[src/rtl/sync_fifo_pkg.sv]
// Shared definitions for the single-clock FIFO: depth derivation,
// read-mode encoding and the threshold legality rule.
package sync_fifo_pkg;

  // Read-mode encoding for the FWFT parameter.
  localparam int FWFT_OFF = 0;  // registered read, DOUT_VALID pulses
  localparam int FWFT_ON  = 1;  // head word presented combinationally

  // Number of storage locations for a given address width.
  function automatic int fifo_depth(input int addr_width);
    return 1 << addr_width;
  endfunction

  // Almost-full must lie in 1..depth, and almost-empty must sit strictly
  // below it so that the two flags describe a non-degenerate window.
  function automatic bit thresholds_legal(input int depth, input int afull, input int aempty);
    return (afull >= 1) && (afull <= depth) && (aempty >= 0) && (aempty <= afull - 1);
  endfunction

endpackage

[src/rtl/sync_fifo_mem.sv]
// Storage array for sync_fifo: synchronous write, combinational read.
// The read port is asynchronous so the top level can either register it
// (standard mode) or present it directly (first-word-fall-through).
module sync_fifo_mem
  import sync_fifo_pkg::*;
#(
  parameter int DATA_WIDTH = 49,
  parameter int ADDR_WIDTH = 4
) (
  input  logic                  clk,
  input  logic                  wr_en,
  input  logic [ADDR_WIDTH-1:0] wr_addr,
  input  logic [DATA_WIDTH-1:0] wr_data,
  input  logic [ADDR_WIDTH-1:0] rd_addr,
  output logic [DATA_WIDTH-1:0] rd_data
);

  localparam int DEPTH = fifo_depth(ADDR_WIDTH);

  // Contents are deliberately not reset; the pointers define what is valid.
  logic [DATA_WIDTH-1:0] mem_reg [DEPTH];

  // Store the incoming word at the write address when the write is accepted.
  always_ff @(posedge clk) begin
    if (wr_en) begin
      mem_reg[wr_addr] <= wr_data;
    end
  end

  assign rd_data = mem_reg[rd_addr];

endmodule

[src/rtl/sync_fifo.sv]
// Single-clock FIFO with selectable first-word-fall-through, programmable
// almost-full/almost-empty thresholds, exact fill level and sticky
// overflow/underflow flags. All status outputs decode the count register.
module sync_fifo
  import sync_fifo_pkg::*;
#(
  parameter int DATA_WIDTH    = 49,
  parameter int ADDR_WIDTH    = 4,
  parameter int FWFT          = FWFT_OFF,
  parameter int AFULL_THRESH  = (1 << ADDR_WIDTH) - 2,
  parameter int AEMPTY_THRESH = 1
) (
  input  logic                  CLK,
  input  logic                  RST,
  input  logic [DATA_WIDTH-1:0] Data_in,
  input  logic                  W_EN,
  input  logic                  R_EN,
  input  logic                  ERR_CLR,
  output logic [DATA_WIDTH-1:0] Data_out,
  output logic                  DOUT_VALID,
  output logic                  FULL_flag,
  output logic                  EMPTY_flag,
  output logic                  ALMOST_FULL,
  output logic                  ALMOST_EMPTY,
  output logic [ADDR_WIDTH:0]   fill_level,
  output logic [ADDR_WIDTH:0]   empty_loc,
  output logic                  OVERFLOW,
  output logic                  UNDERFLOW
);

  localparam int DEPTH = fifo_depth(ADDR_WIDTH);

  localparam logic [ADDR_WIDTH:0] DEPTH_CNT  = (ADDR_WIDTH+1)'(DEPTH);
  localparam logic [ADDR_WIDTH:0] AFULL_CNT  = (ADDR_WIDTH+1)'(AFULL_THRESH);
  localparam logic [ADDR_WIDTH:0] AEMPTY_CNT = (ADDR_WIDTH+1)'(AEMPTY_THRESH);
  localparam logic [ADDR_WIDTH:0] CNT_ONE    = (ADDR_WIDTH+1)'(1);

  // Refuse to build with an inconsistent threshold window or unknown mode.
  generate
    if (!thresholds_legal(DEPTH, AFULL_THRESH, AEMPTY_THRESH)) begin : g_bad_thresh
      $error("sync_fifo: AFULL_THRESH must be 1..DEPTH and AEMPTY_THRESH 0..AFULL_THRESH-1");
    end
    if ((FWFT != FWFT_OFF) && (FWFT != FWFT_ON)) begin : g_bad_mode
      $error("sync_fifo: FWFT must be 0 or 1");
    end
  endgenerate

  // Pointers carry an extra wrap bit and roll over naturally.
  logic [ADDR_WIDTH:0]   wr_ptr_reg;
  logic [ADDR_WIDTH:0]   rd_ptr_reg;
  logic [ADDR_WIDTH:0]   count_reg;
  logic                  overflow_reg;
  logic                  underflow_reg;
  logic                  wr_acc;
  logic                  rd_acc;
  logic [DATA_WIDTH-1:0] mem_rd_data;

  // Status flags come straight from the count register.
  assign EMPTY_flag   = (count_reg == '0);
  assign FULL_flag    = (count_reg == DEPTH_CNT);
  assign ALMOST_FULL  = (count_reg >= AFULL_CNT);
  assign ALMOST_EMPTY = (count_reg <= AEMPTY_CNT);
  assign fill_level   = count_reg;
  assign empty_loc    = DEPTH_CNT - count_reg;
  assign OVERFLOW     = overflow_reg;
  assign UNDERFLOW    = underflow_reg;

  // Acceptance uses the registered flags: a full FIFO never takes a write,
  // even when a read drains a slot on the same edge.
  assign wr_acc = W_EN & ~FULL_flag;
  assign rd_acc = R_EN & ~EMPTY_flag;

  // Advance pointers and track the number of stored words.
  always_ff @(posedge CLK or posedge RST) begin
    if (RST) begin
      wr_ptr_reg <= '0;
      rd_ptr_reg <= '0;
      count_reg  <= '0;
    end else begin
      if (wr_acc) begin
        wr_ptr_reg <= wr_ptr_reg + CNT_ONE;
      end
      if (rd_acc) begin
        rd_ptr_reg <= rd_ptr_reg + CNT_ONE;
      end
      if (wr_acc && !rd_acc) begin
        count_reg <= count_reg + CNT_ONE;
      end else if (rd_acc && !wr_acc) begin
        count_reg <= count_reg - CNT_ONE;
      end
    end
  end

  // Sticky error flags; a new error on the clearing cycle keeps the flag set.
  always_ff @(posedge CLK or posedge RST) begin
    if (RST) begin
      overflow_reg  <= 1'b0;
      underflow_reg <= 1'b0;
    end else begin
      if (W_EN && FULL_flag) begin
        overflow_reg <= 1'b1;
      end else if (ERR_CLR) begin
        overflow_reg <= 1'b0;
      end
      if (R_EN && EMPTY_flag) begin
        underflow_reg <= 1'b1;
      end else if (ERR_CLR) begin
        underflow_reg <= 1'b0;
      end
    end
  end

  sync_fifo_mem #(
    .DATA_WIDTH (DATA_WIDTH),
    .ADDR_WIDTH (ADDR_WIDTH)
  ) u_mem (
    .clk     (CLK),
    .wr_en   (wr_acc),
    .wr_addr (wr_ptr_reg[ADDR_WIDTH-1:0]),
    .wr_data (Data_in),
    .rd_addr (rd_ptr_reg[ADDR_WIDTH-1:0]),
    .rd_data (mem_rd_data)
  );

  generate
    if (FWFT == FWFT_ON) begin : g_fwft
      // Head word is visible whenever something is stored; zeros when empty.
      assign Data_out   = EMPTY_flag ? '0 : mem_rd_data;
      assign DOUT_VALID = ~EMPTY_flag;
    end else begin : g_std
      logic [DATA_WIDTH-1:0] data_out_reg;
      logic                  dout_valid_reg;

      // Capture the head word on an accepted read and pulse valid for one cycle.
      always_ff @(posedge CLK or posedge RST) begin
        if (RST) begin
          data_out_reg   <= '0;
          dout_valid_reg <= 1'b0;
        end else begin
          dout_valid_reg <= rd_acc;
          if (rd_acc) begin
            data_out_reg <= mem_rd_data;
          end
        end
      end

      assign Data_out   = data_out_reg;
      assign DOUT_VALID = dout_valid_reg;
    end
  endgenerate

endmodule

[config.mk]
export PLATFORM = asap7
export DESIGN_NAME = sync_fifo
export DESIGN_NICKNAME = d
export VERILOG_FILES = /design/src/rtl/sync_fifo_pkg.sv /design/src/rtl/sync_fifo_mem.sv /design/src/rtl/sync_fifo.sv
export SDC_FILE = /design/constraint.sdc
export NUM_CORES = 1
export LEC_CHECK = 0
export BUFFER_PORTS_ARGS = -buffer_cell BUFx2_ASAP7_75t_R
export CAP_MARGIN = 20
export CORE_UTILIZATION = 60
export CORNER = BC
export DETAILED_ROUTE_END_ITERATION = 6
export PLACE_DENSITY = 0.8
export SYNTH_ARGS = -nofsm -noshare
export SYNTH_HDL_FRONTEND = slang
export SYNTH_SLANG_ARGS = --single-unit
export TNS_END_PERCENT = 20
[constraint.sdc]
# times in ps, capacitances in fF
create_clock -name CLK -period 370 [get_ports CLK]
set_input_delay 0 -clock CLK [delete_from_list [all_inputs] [get_ports CLK]]
set_output_delay 0 -clock CLK [all_outputs]
set_load 0.5 [all_outputs]
==> run metrics, run 1 <==
status=complete, no violations; layout cell share with drive strength beyond 1=25.4%; Cell Rows=116; most common cell after layout, fill and taps aside=AO21x1; post-synth cell types=35; slew at the pin closest to its max-slew limit=259 ps; Ys Warns=1; Synth Cell Area=598 um^2; effective utilization at floorplan=60.6%; Vias/cell=between 8 and 9; commonest non-fill, non-tap cells in the layout=AO21x1 (1,057), DFFHQNx1 (784), INVx1 (653), BUFx2 (433), AND4x1 (396); clock latency on the worst-skew pair=80 ps; Main synth FF type=DFFHQNx1; Slowest cell on crit path=DFFASRHQNx1; register area share after synthesis=42.4%; Synth top area share=38.3%; die height=33.6 um; Critical Path Max Stage Delay=61 ps; post-CTS sizing=0; startpoint class of the critical path=register; maximum vdd drop=0.0117 V; RSZ-0062 raised after global routing=no; cell taking the most area after synthesis=DFFHQNx1; port bufs=119; clock slew at reported path FFs=approximately 15 ps; Slew Limit Fails=0; GRT overflow=0; GR Util All Layers=between 10% and 20%; clock tree sinks=849; Root Buffer=BUFx8; CP arrival=between 300 and 400 ps; CTS tree=built; DIE AREA=1130 um^2; setup TNS=0 ps; GRT M3 Usage=32.5%; Final #Nets=~4,900; DR vias=44,546; M4 wire len=2.11 mm; Post-Route WL=between 10 and 15 mm; Synth area leaders=DFFHQNx1 (38%), AO21x1 (15%), AND4x1 (6.8%); # DRC=0; # fillers=4,826; Avg Inst Size Synth=approximately 0.13 um^2; Final WS setup=roughly 35 ps; Max Buffers Root-to-Sink=3; shortest period the worst path allows=335 ps; average routed wire per standard cell=2.82 um; WS Path Type=register to register; DP Worst Slack=63.9 ps; post-CTS setup buffer count=0; Worst Clk Skew=12.4 ps; I/O pins=between 100 and 150; first-pass GRT wire length=21.9 mm; final setup fails=0; FFs w/ async S/R, synth=7.66%; busiest grt layer=M2; CP most frequent cell=BUFx3; Pwr Density=around 31,000 nW/um^2; Worst Hold Class=primary input to asynchronous set/reset pin; M2 wire length=just under 5 mm; Fin. Hold Viols=0; max reg flops=around 780; M3 Routed Length=7.31 mm; CP Max Fanout=25; worst rel slew slack=19.2%; vias in the first global route=about 40,000; CP required=~430 ps; clock buffer count from CTS=44; largest net degree at the start of global routing=144; number of DRC markers in iteration 0=1,227; antenna fix cells=0; Worst Setup End Kind=register; leakage=about 350 nW; Final ANT Viol Nets=0; HPWL after DPL=between 7 and 8 mm; fmax=2990 MHz; fin crit share=slightly above 90%; Die Wd=33.6 um; CTS HTree Levels=2; gpl congestion=around 0.56; Max Cap Violations=0; M4 usage=2.91%; CORE AREA=986 um^2; 1st-pass router iterations=4; crit-path cells=AND4x1, AOI211x1, BUFx3, BUFx3, AOI21x1, AO21x1, BUFx2; number of synthesized register bits=roughly 850; Gate Count Post-Synth=4,688; global routing usage on M2=around 36%; area grow syn2layout=6.18%
==> per-layer routing <==
metal / up-vias / share of wire (%)
M1: 16324 / -
M4: 232 / 15
M5: 4 / 1.7
M6: 0 / 0.021
M7: - / 0
M3: 3819 / 50
M2: 24167 / 33
==> report_power, final <==
group	internal (mW)	switching, mW
logic	4.54	4.89
clock network	1.35	1.30
registers	6.72	1.07
total	12.6	7.25
==> synth_stat cells (59+ instances only) <==
master / n
AND2x2: 348
AOI211x1: 62
DFFASRHQNx1: 65
AO21x2: 63
OR2x2: 62
AND3x1: 197
DFFHQNx1: 784
INVx1: 656
AOI21x1: 198
AO21x1: 1057
OA211x2: 59
BUFx2: 431
AOI221x1: 137
AND4x1: 396
==> final timing paths <==
path / slack (ps) / startpoint / end / cells past startpoint
setup / recovery: 35 / fill_level[2] / u_mem.mem_reg[11][0] / 7
setup reg to reg: 35 / fill_level[2] / u_mem.mem_reg[11][0] / 7
min in group CLK: 5 / Data_in[17] / u_mem.mem_reg[3][17] / 6
hold reg to reg: 45 / u_mem.mem_reg[2][19] / u_mem.mem_reg[2][19] / 2
max in group asynchronous: 291 / RST / Data_out[28] / 8
hold / removal: 3 / RST / Data_out[47] / 8
==> critical path, delay by kind of cell, from the launching register on <==
kind            cells  cell delay (ps)
buf+inv             3               96
simple gates        1               56
flops               1               61
compound gates      3               87
==> stage by stage <==
step | area, um^2 | utilization, % | total power, mW | instances | hold WS, ps
global placement | 592 | 60.1 | 16.9 | 4756 | 18.9
finish | 635 | 64.4 | 19.9 | 5150 | 3.16
detailed placement | 592 | 60.1 | 16.9 | 4756 | 19.1
CTS | 635 | 64.4 | 19.7 | 5150 | 0.0810
global route | 635 | 64.4 | 20.3 | 5150 | 0.632
floorplan | 600 | - | 15.9 | 4752 | 5.35
==> kinds of logic after synthesis <==
group,share of synthesized area (%)
compound gates,29.6
xor+xnor,0.378
buf+inv,11.5
flops,42.4
other cells,0.00732
simple gates,16.2
==> area by class of cell <==
class	instances	area, um^2	area share [%]
multi-input combinational	2671	277	43.6
sequential	849	253	39.9
timing repair buffer	535	44.7	7.05
inverter	657	28.8	4.54
clock buffer	63	17.3	2.72
tap	291	8.49	1.34
tie	65	2.84	0.448
clock inverter	19	2.29	0.361
==> timing repair <==
item,CTS,global route
hold endpoints to repair,829,0
setup endpoints to repair,0,0
hold buffers,312,0
(Power assumes the default switching activity.)
==> run 2: changes to the inputs <==
Settings changed: ABC_AREA set to 1.
==> run 2 against run 1 <==
  * Area after synthesis down 0.59%
  * Worst hold slack better by 1.7 ps
  * Global-route usage down 1.7 points
  * First-iteration DRC count down 36%
  * Clock power about the same
  * Via count down 9.5%
  * Final cell count up 2.4%
  * Combinational power down 4.2%
  * Power down 4.7%
  * Synthesized cell count down 1.6%
  * Clock skew down 3.0 ps
  * Core utilization up 1.0 points
  * Largest cell class unchanged
  * Highest routed layer is now M5
==> run metrics, run 2 <==
status=complete, no violations; # fillers=5,008 (+3.8%); Vias/cell=7.64 (-12%); vias in the first global route=36,125 (-8.8%); clock latency on the worst-skew pair=79 ps (about the same); Post-Route WL=12.5 mm (-14%); register area share after synthesis=42.6% (+0.25 points); Final ANT Viol Nets=0 (unchanged); Final #Nets=5,004 (+2.6%); setup slack, reg-to-reg=39 ps (+4 ps); Max Cap Violations=0 (unchanged); post-CTS setup buffer count=0 (unchanged); M2 wire length=4.62 mm (-4.4%); commonest non-fill, non-tap cells in the layout=DFFHQNx1 (784), INVx1 (637), NOR2x1 (613), AOI21x1 (510), AO21x1 (503); effective utilization at floorplan=60.4% (-0.25 points); crit-path cells=NAND2x2, NOR2x2, AOI21x1, BUFx6f, NAND3x2, BUFx24, NAND2x1, OA21x2, BUFx2; port bufs=119 (unchanged); CP startpoint=fill_level[1]; clock tree sinks=849 (unchanged); Gate Count Post-Synth=4,615 (-1.6%); CORE AREA=984 um^2 (-0.17%); Worst Setup End Kind=register; CP arrival=398 ps (-2 ps); number of synthesized register bits=849 (unchanged); cell taking the most area after synthesis=DFFHQNx1; shortest period the worst path allows=331 ps (-4.11 ps); slew at the pin closest to its max-slew limit=231 ps (-27.6 ps); Die Wd=33.5 um (-0.28%); Slowest cell on crit path=DFFASRHQNx1; number of DRC markers in iteration 0=785 (-36%); non-filler instance count after layout=5,275 (+2.4%); RR Startpoint=fill_level[1]; CTS HTree Levels=2 (unchanged); startpoint class of the critical path=register; die height=33.5 um (-0.28%); Worst Clk Skew=9.42 ps (-2.96 ps); M4 wire len=1.43 mm (-32%); Synth top area share=38.5% (+0.23 points); gpl congestion=0.557 (-1.3%); CTS tree=built; I/O pins=120 (unchanged); maximum vdd drop=0.0143 V (+22%); fmax=3020 MHz (+1.2%); Pwr Density=29,400 nW/um^2 (-6.1%); Root Buffer=BUFx8; HPWL after DPL=7.28 mm (-6.6%); GR Util All Layers=13.4% (-1.7 points); reg2reg path depth=9 (+2); DR vias=40,295 (-9.5%); M3 Routed Length=6.23 mm (-15%); most numerous cell in the Yosys netlist=DFFHQNx1; Ys Warns=1 (unchanged); antenna fix cells=0 (unchanged); CP Max Fanout=54 (+120%); Critical Path Max Stage Delay=60 ps (about the same); Synth area leaders=DFFHQNx1 (38%), AOI21x1 (10%), NOR2x1 (9.1%); worst rel slew slack=27.8% (+8.6 points); final setup fails=0 (unchanged); GRT overflow=0 (unchanged); max reg flops=784 (unchanged); # DRC=0 (unchanged); Hold Slack=4.82 ps (+1.65 ps); layout cell share with drive strength beyond 1=20.5% (-4.8 points); top post-synthesis cells by count=DFFHQNx1 (784), INVx1 (643), NOR2x1 (615); CP required=437 ps (+2 ps); Worst Hold Class=primary input to register; Cell Rows=116 (unchanged); largest net degree at the start of global routing=99 (-31%); worst hold endpoint=u_mem.mem_reg[2][18]; post-synth cell types=30 (-14%); 1st-pass router iterations=5 (+1); # placed instances=4,843 (+1.8%); DIE AREA=1120 um^2 (-0.55%); average routed wire per standard cell=2.37 um (-16%); placed cell area=598 um^2 (+1.0%); Main synth FF type=DFFHQNx1; area grow syn2layout=8.32%; Avg Inst Size Synth=0.129 um^2 (+0.98%); leakage=355 nW (+0.61%); Slew Limit Fails=0 (unchanged); setup TNS=0 ps (unchanged); Synth Cell Area=594 um^2 (-0.59%); FFs w/ async S/R, synth=7.66% (unchanged); first-pass GRT wire length=19.3 mm (-12%); most common cell after layout, fill and taps aside=DFFHQNx1; fin crit share=89.4% (-1.1 points); RSZ-0062 raised after global routing=no; min-delay src=Data_in[18]; Hold Path Cell Cnt=7; Max Buffers Root-to-Sink=3 (unchanged); clock slew at reported path FFs=19 ps (+4 ps); Reg-to-Reg End=u_mem.mem_reg[4][33]; clock buffer count from CTS=44 (unchanged); WS Path Type=register to register; Fin. Hold Viols=0 (unchanged); Design Area, Final=644 um^2 (+1.4%)
-- run 2: critical path, delay by kind of cell (launching register included) --
| family | cells | cell delay, ps |
|---|---|---|
| flip-flops | 1 | 60 |
| buffers and inverters | 3 | 78 |
| AND/OR/NAND/NOR | 4 | 88 |
| AO/OA/AOI/OAI | 2 | 50 |
-- run 2: per-stage QoR --
step	utilization (%)	worst slack, ps	power, mW
6_report	65.4	39.3	18.9
5_1_grt	65.4	30.4	19.5
4_1_cts	65.4	56.4	18.9
3_5_place_dp	60.8	67.2	16.1
3_3_place_gp	60.8	67.6	16.0
2_1_floorplan	-	138	15.1
-- run 2: layout make-up --
cell class                      count  area [um^2]  share of cell area, %
Multi-Input combinational cell   2782          285                   44.2
Sequential cell                   849          253                   39.3
Timing Repair Buffer              564         46.9                   7.29
Inverter                          644         28.3                   4.40
Clock buffer                       71         18.1                   2.80
Tap cell                          291         8.49                   1.32
Tie cell                           65         2.84                  0.442
Clock inverter                      9         1.20                  0.186
-- run 2: cells by family (layout without fill, tap and decap cells) --
kind of cell	Yosys count	count (layout)	synth area share (%)
AND/OR/NAND/NOR	1091	1091	17.2
other	1	65	0.00736
buffers and inverters	983	1288	9.58
flip-flops	849	849	42.6
AO/OA/AOI/OAI	1680	1680	30.3
XOR/XNOR	11	11	0.297
-- run 2: how the worst max path moves through the flow --
stage	end	slack, ps	cells past startpoint
floorplan	u_mem.mem_reg[7][0]	138	8
global placement	u_mem.mem_reg[4][32]	68	8
detailed placement	u_mem.mem_reg[4][32]	67	8
CTS	u_mem.mem_reg[4][33]	56	9
global route	u_mem.mem_reg[4][33]	30	9
finish	u_mem.mem_reg[4][33]	39	9
-- run 2: what timing repair did --
item,4_1_cts,5_1_grt
hold buffers,351,0
endpoints found under the hold margin,871,0
gates resized for setup,0,0
-- run 2: power breakdown --
part	internal [mW]	leakage (nW)	switching, mW
sequential	6.45	127	0.818
combinational	3.73	210	5.30
clock	1.37	18.5	1.25
total	11.6	355	7.37
-- run 2: metal layers --
metal  global-route usage [%]  part of all wire, %
M3                       28.1                   50
M2                       33.2                   37
M7                          0                    0
M5                       1.90                  1.8
M6                          0                    0
M4                       1.77                   11
==> run 3: changes to the inputs <==
Settings changed: CORE_UTILIZATION 60 to 48, PLACE_DENSITY 0.8 to 0.67.
==> run 3 against run 2 <==
  * First-iteration DRC count down 14%
  * Wire length up 4.1%
  * Clock skew up 0.83 ps
  * Non-clock buffer count up 54
  * Maximum frequency down 5.6%
  * Largest cell class unchanged
  * Sequential power about the same
  * Combinational power up 0.6%
  * Flip-flop and latch count unchanged
  * Cell area up 1.0%
  * Critical path type unchanged
  * Critical endpoint is now u_mem.mem_reg[6][47]
  * Worst setup slack worse by 20 ps
==> run metrics, run 3 (synthesized netlist as in run 2, its figures left out) <==
status=complete, no violations; DIE AREA=1380 um^2 (+23%); shortest period the worst path allows=350 ps (+19.7 ps); CTS Hold Bufs=370 (+5.4%); antenna fix cells=0 (unchanged); post-CTS setup buffer count=0 (unchanged); CORE AREA=1230 um^2 (+25%); CTS tree=built; # fillers=6,480 (+29%); Pwr Density=29,100 nW/um^2 (-0.96%); clock tree sinks=849 (unchanged); M2 wire length=5.34 mm (+15%); CP arrival=416 ps (+18 ps); non-filler instance count after layout=5,365 (+1.7%); effective utilization at floorplan=48.2% (-12 points); CP startpoint=fill_level[1]; Max Buffers Root-to-Sink=3 (unchanged); M4 wire len=1.05 mm (-27%); Fin. Hold Viols=0 (unchanged); register area=253 um^2 (unchanged); layout cell share with drive strength beyond 1=21.4% (+0.87 points); leakage=363 nW (+2.2%); fmax=2850 MHz (-5.6%); die height=37.2 um (+11%); RSZ-0062 raised after global routing=no; max reg flops=784 (unchanged); area grow syn2layout=9.41%; most common cell after layout, fill and taps aside=DFFHQNx1; total power=18.9 mW (about the same); maximum vdd drop=0.0143 V (-0.51%); area of the multi-input gates=285 um^2 (unchanged); final setup fails=0 (unchanged); fin crit share=94.7% (+5.3 points); Slew Limit Fails=0 (unchanged); Post-Route WL=13.0 mm (+4.1%); Vias/cell=7.45 (-2.4%); reg2reg path depth=9 (unchanged); HPWL after DPL=7.99 mm (+9.8%); Slowest cell on crit path=DFFASRHQNx1; clock buffer count from CTS=45 (+2.3%); largest net degree at the start of global routing=79 (-20%); clock latency on the worst-skew pair=81 ps (about the same); worst rel slew slack=16.9% (-11 points); Root Buffer=BUFx8; Hold Path Cell Cnt=7 (unchanged); slew at the pin closest to its max-slew limit=266 ps (+35.0 ps); I/O pins=120 (unchanged); Buf+Inv Stages, Crit Path=3 (unchanged); setup TNS=0 ps (unchanged); WS Path Type=register to register; Die Wd=37.2 um (+11%); Max Cap Violations=0 (unchanged); commonest non-fill, non-tap cells in the layout=DFFHQNx1 (784), INVx1 (637), NOR2x1 (613), AOI21x1 (510), AO21x1 (503); CP required=436 ps (-2 ps); Worst Setup End Kind=register; Cell Rows=130 (+12%); 1st-pass router iterations=4 (-1); clock slew at reported path FFs=15 ps (-4 ps); # DRC=0 (unchanged); post-CTS sizing=0 (unchanged); GR Util All Layers=11.2% (-2.1 points); GRT overflow=0 (unchanged); startpoint class of the critical path=register; RR Startpoint=fill_level[1]; kind of cell adding the most delay to the critical path=simple AND/OR/NAND/NOR gates; crit-path cells=NAND2x2, NOR2x2, AOI21x1, BUFx6f, NAND3x2, BUFx24, NAND2x1, OA21x2, BUFx2; DR vias=39,979 (-0.78%); min-delay src=Data_in[45]; vias in the first global route=35,553 (-1.6%); CTS HTree Levels=2 (unchanged); # placed instances=4,913 (+1.4%); Critical Path Max Stage Delay=60 ps (about the same); average routed wire per standard cell=2.43 um (+2.4%); Final #Nets=5,059 (+1.1%); Worst path depth=9 (unchanged); number of DRC markers in iteration 0=676 (-14%); Worst Hold Class=primary input to register; port bufs=119 (unchanged); first-pass GRT wire length=19.9 mm (+3.0%); Worst Clk Skew=10.2 ps (+0.827 ps); Final ANT Viol Nets=0 (unchanged); CP Max Fanout=40 (-26%); gpl congestion=0.547 (-1.8%); M3 Routed Length=6.45 mm (+3.7%)
[run 3: cell types whose count changed in the layout (fill, tap and decap cells not counted), moves of 2 or more]
cell    previous run  this run
BUFx4f             9         2
BUFx12             6         4
BUFx6f            48        67
BUFx2            478       497
BUFx3             41        56
INVx3             10        12
BUFx8              5        11
INVx6              0         3
[run 3: through the flow]
stage	worst slack [ps]	utilization, %	instance area [um^2]	hold WS [ps]
2_1_floorplan	138	-	597	5.57
3_3_place_gp	60.7	48.9	604	19.0
3_5_place_dp	57.0	48.9	604	19.3
4_1_cts	38.8	52.7	650	0.0168
5_1_grt	7.88	52.7	650	1.83
6_report	19.6	52.7	650	7.29
[run 3: power breakdown]
group	leakage (nW)	total [mW]	switching (mW)	internal (mW)
registers	127	7.26	0.810	6.45
clock network	18.0	2.59	1.26	1.34
logic	218	9.08	5.32	3.75
total	363	18.9	7.39	11.5
[run 3: area by class of cell]
class / instances / area share, %
clock buffers: 67 / 2.67
clock inverters: 14 / 0.231
inverters: 644 / 4.36
multi-input cells: 2782 / 43.8
flip-flops and latches: 849 / 39.0
well taps: 326 / 1.46
tie cells: 65 / 0.437
repair buffers: 618 / 8.11
[run 3: per-layer routing]
metal | share of wire, % | GRT usage (%)
M3 | 50 | 23.6
M2 | 41 | 28.0
M6 | 0 | 0
M5 | 1.4 | 1.25
M7 | 0 | 0
M4 | 8.0 | 1.59
[run 3: final timing paths]
check | endpoint | slack [ps]
max in group asynchronous | Data_out[24] | 279
hold reg to reg | u_mem.mem_reg[3][44] | 45
setup / recovery | u_mem.mem_reg[6][47] | 20
min in group asynchronous | fill_level[2] | 21
setup reg to reg | u_mem.mem_reg[6][47] | 20
hold / removal | u_mem.mem_reg[8][45] | 7
[run 3: tightest hold or removal path: stages]
cell and delay, ps:
BUFx2 10, BUFx2 12, BUFx2 12, BUFx2 12, BUFx2 12, BUFx2 19, OA21x2 18
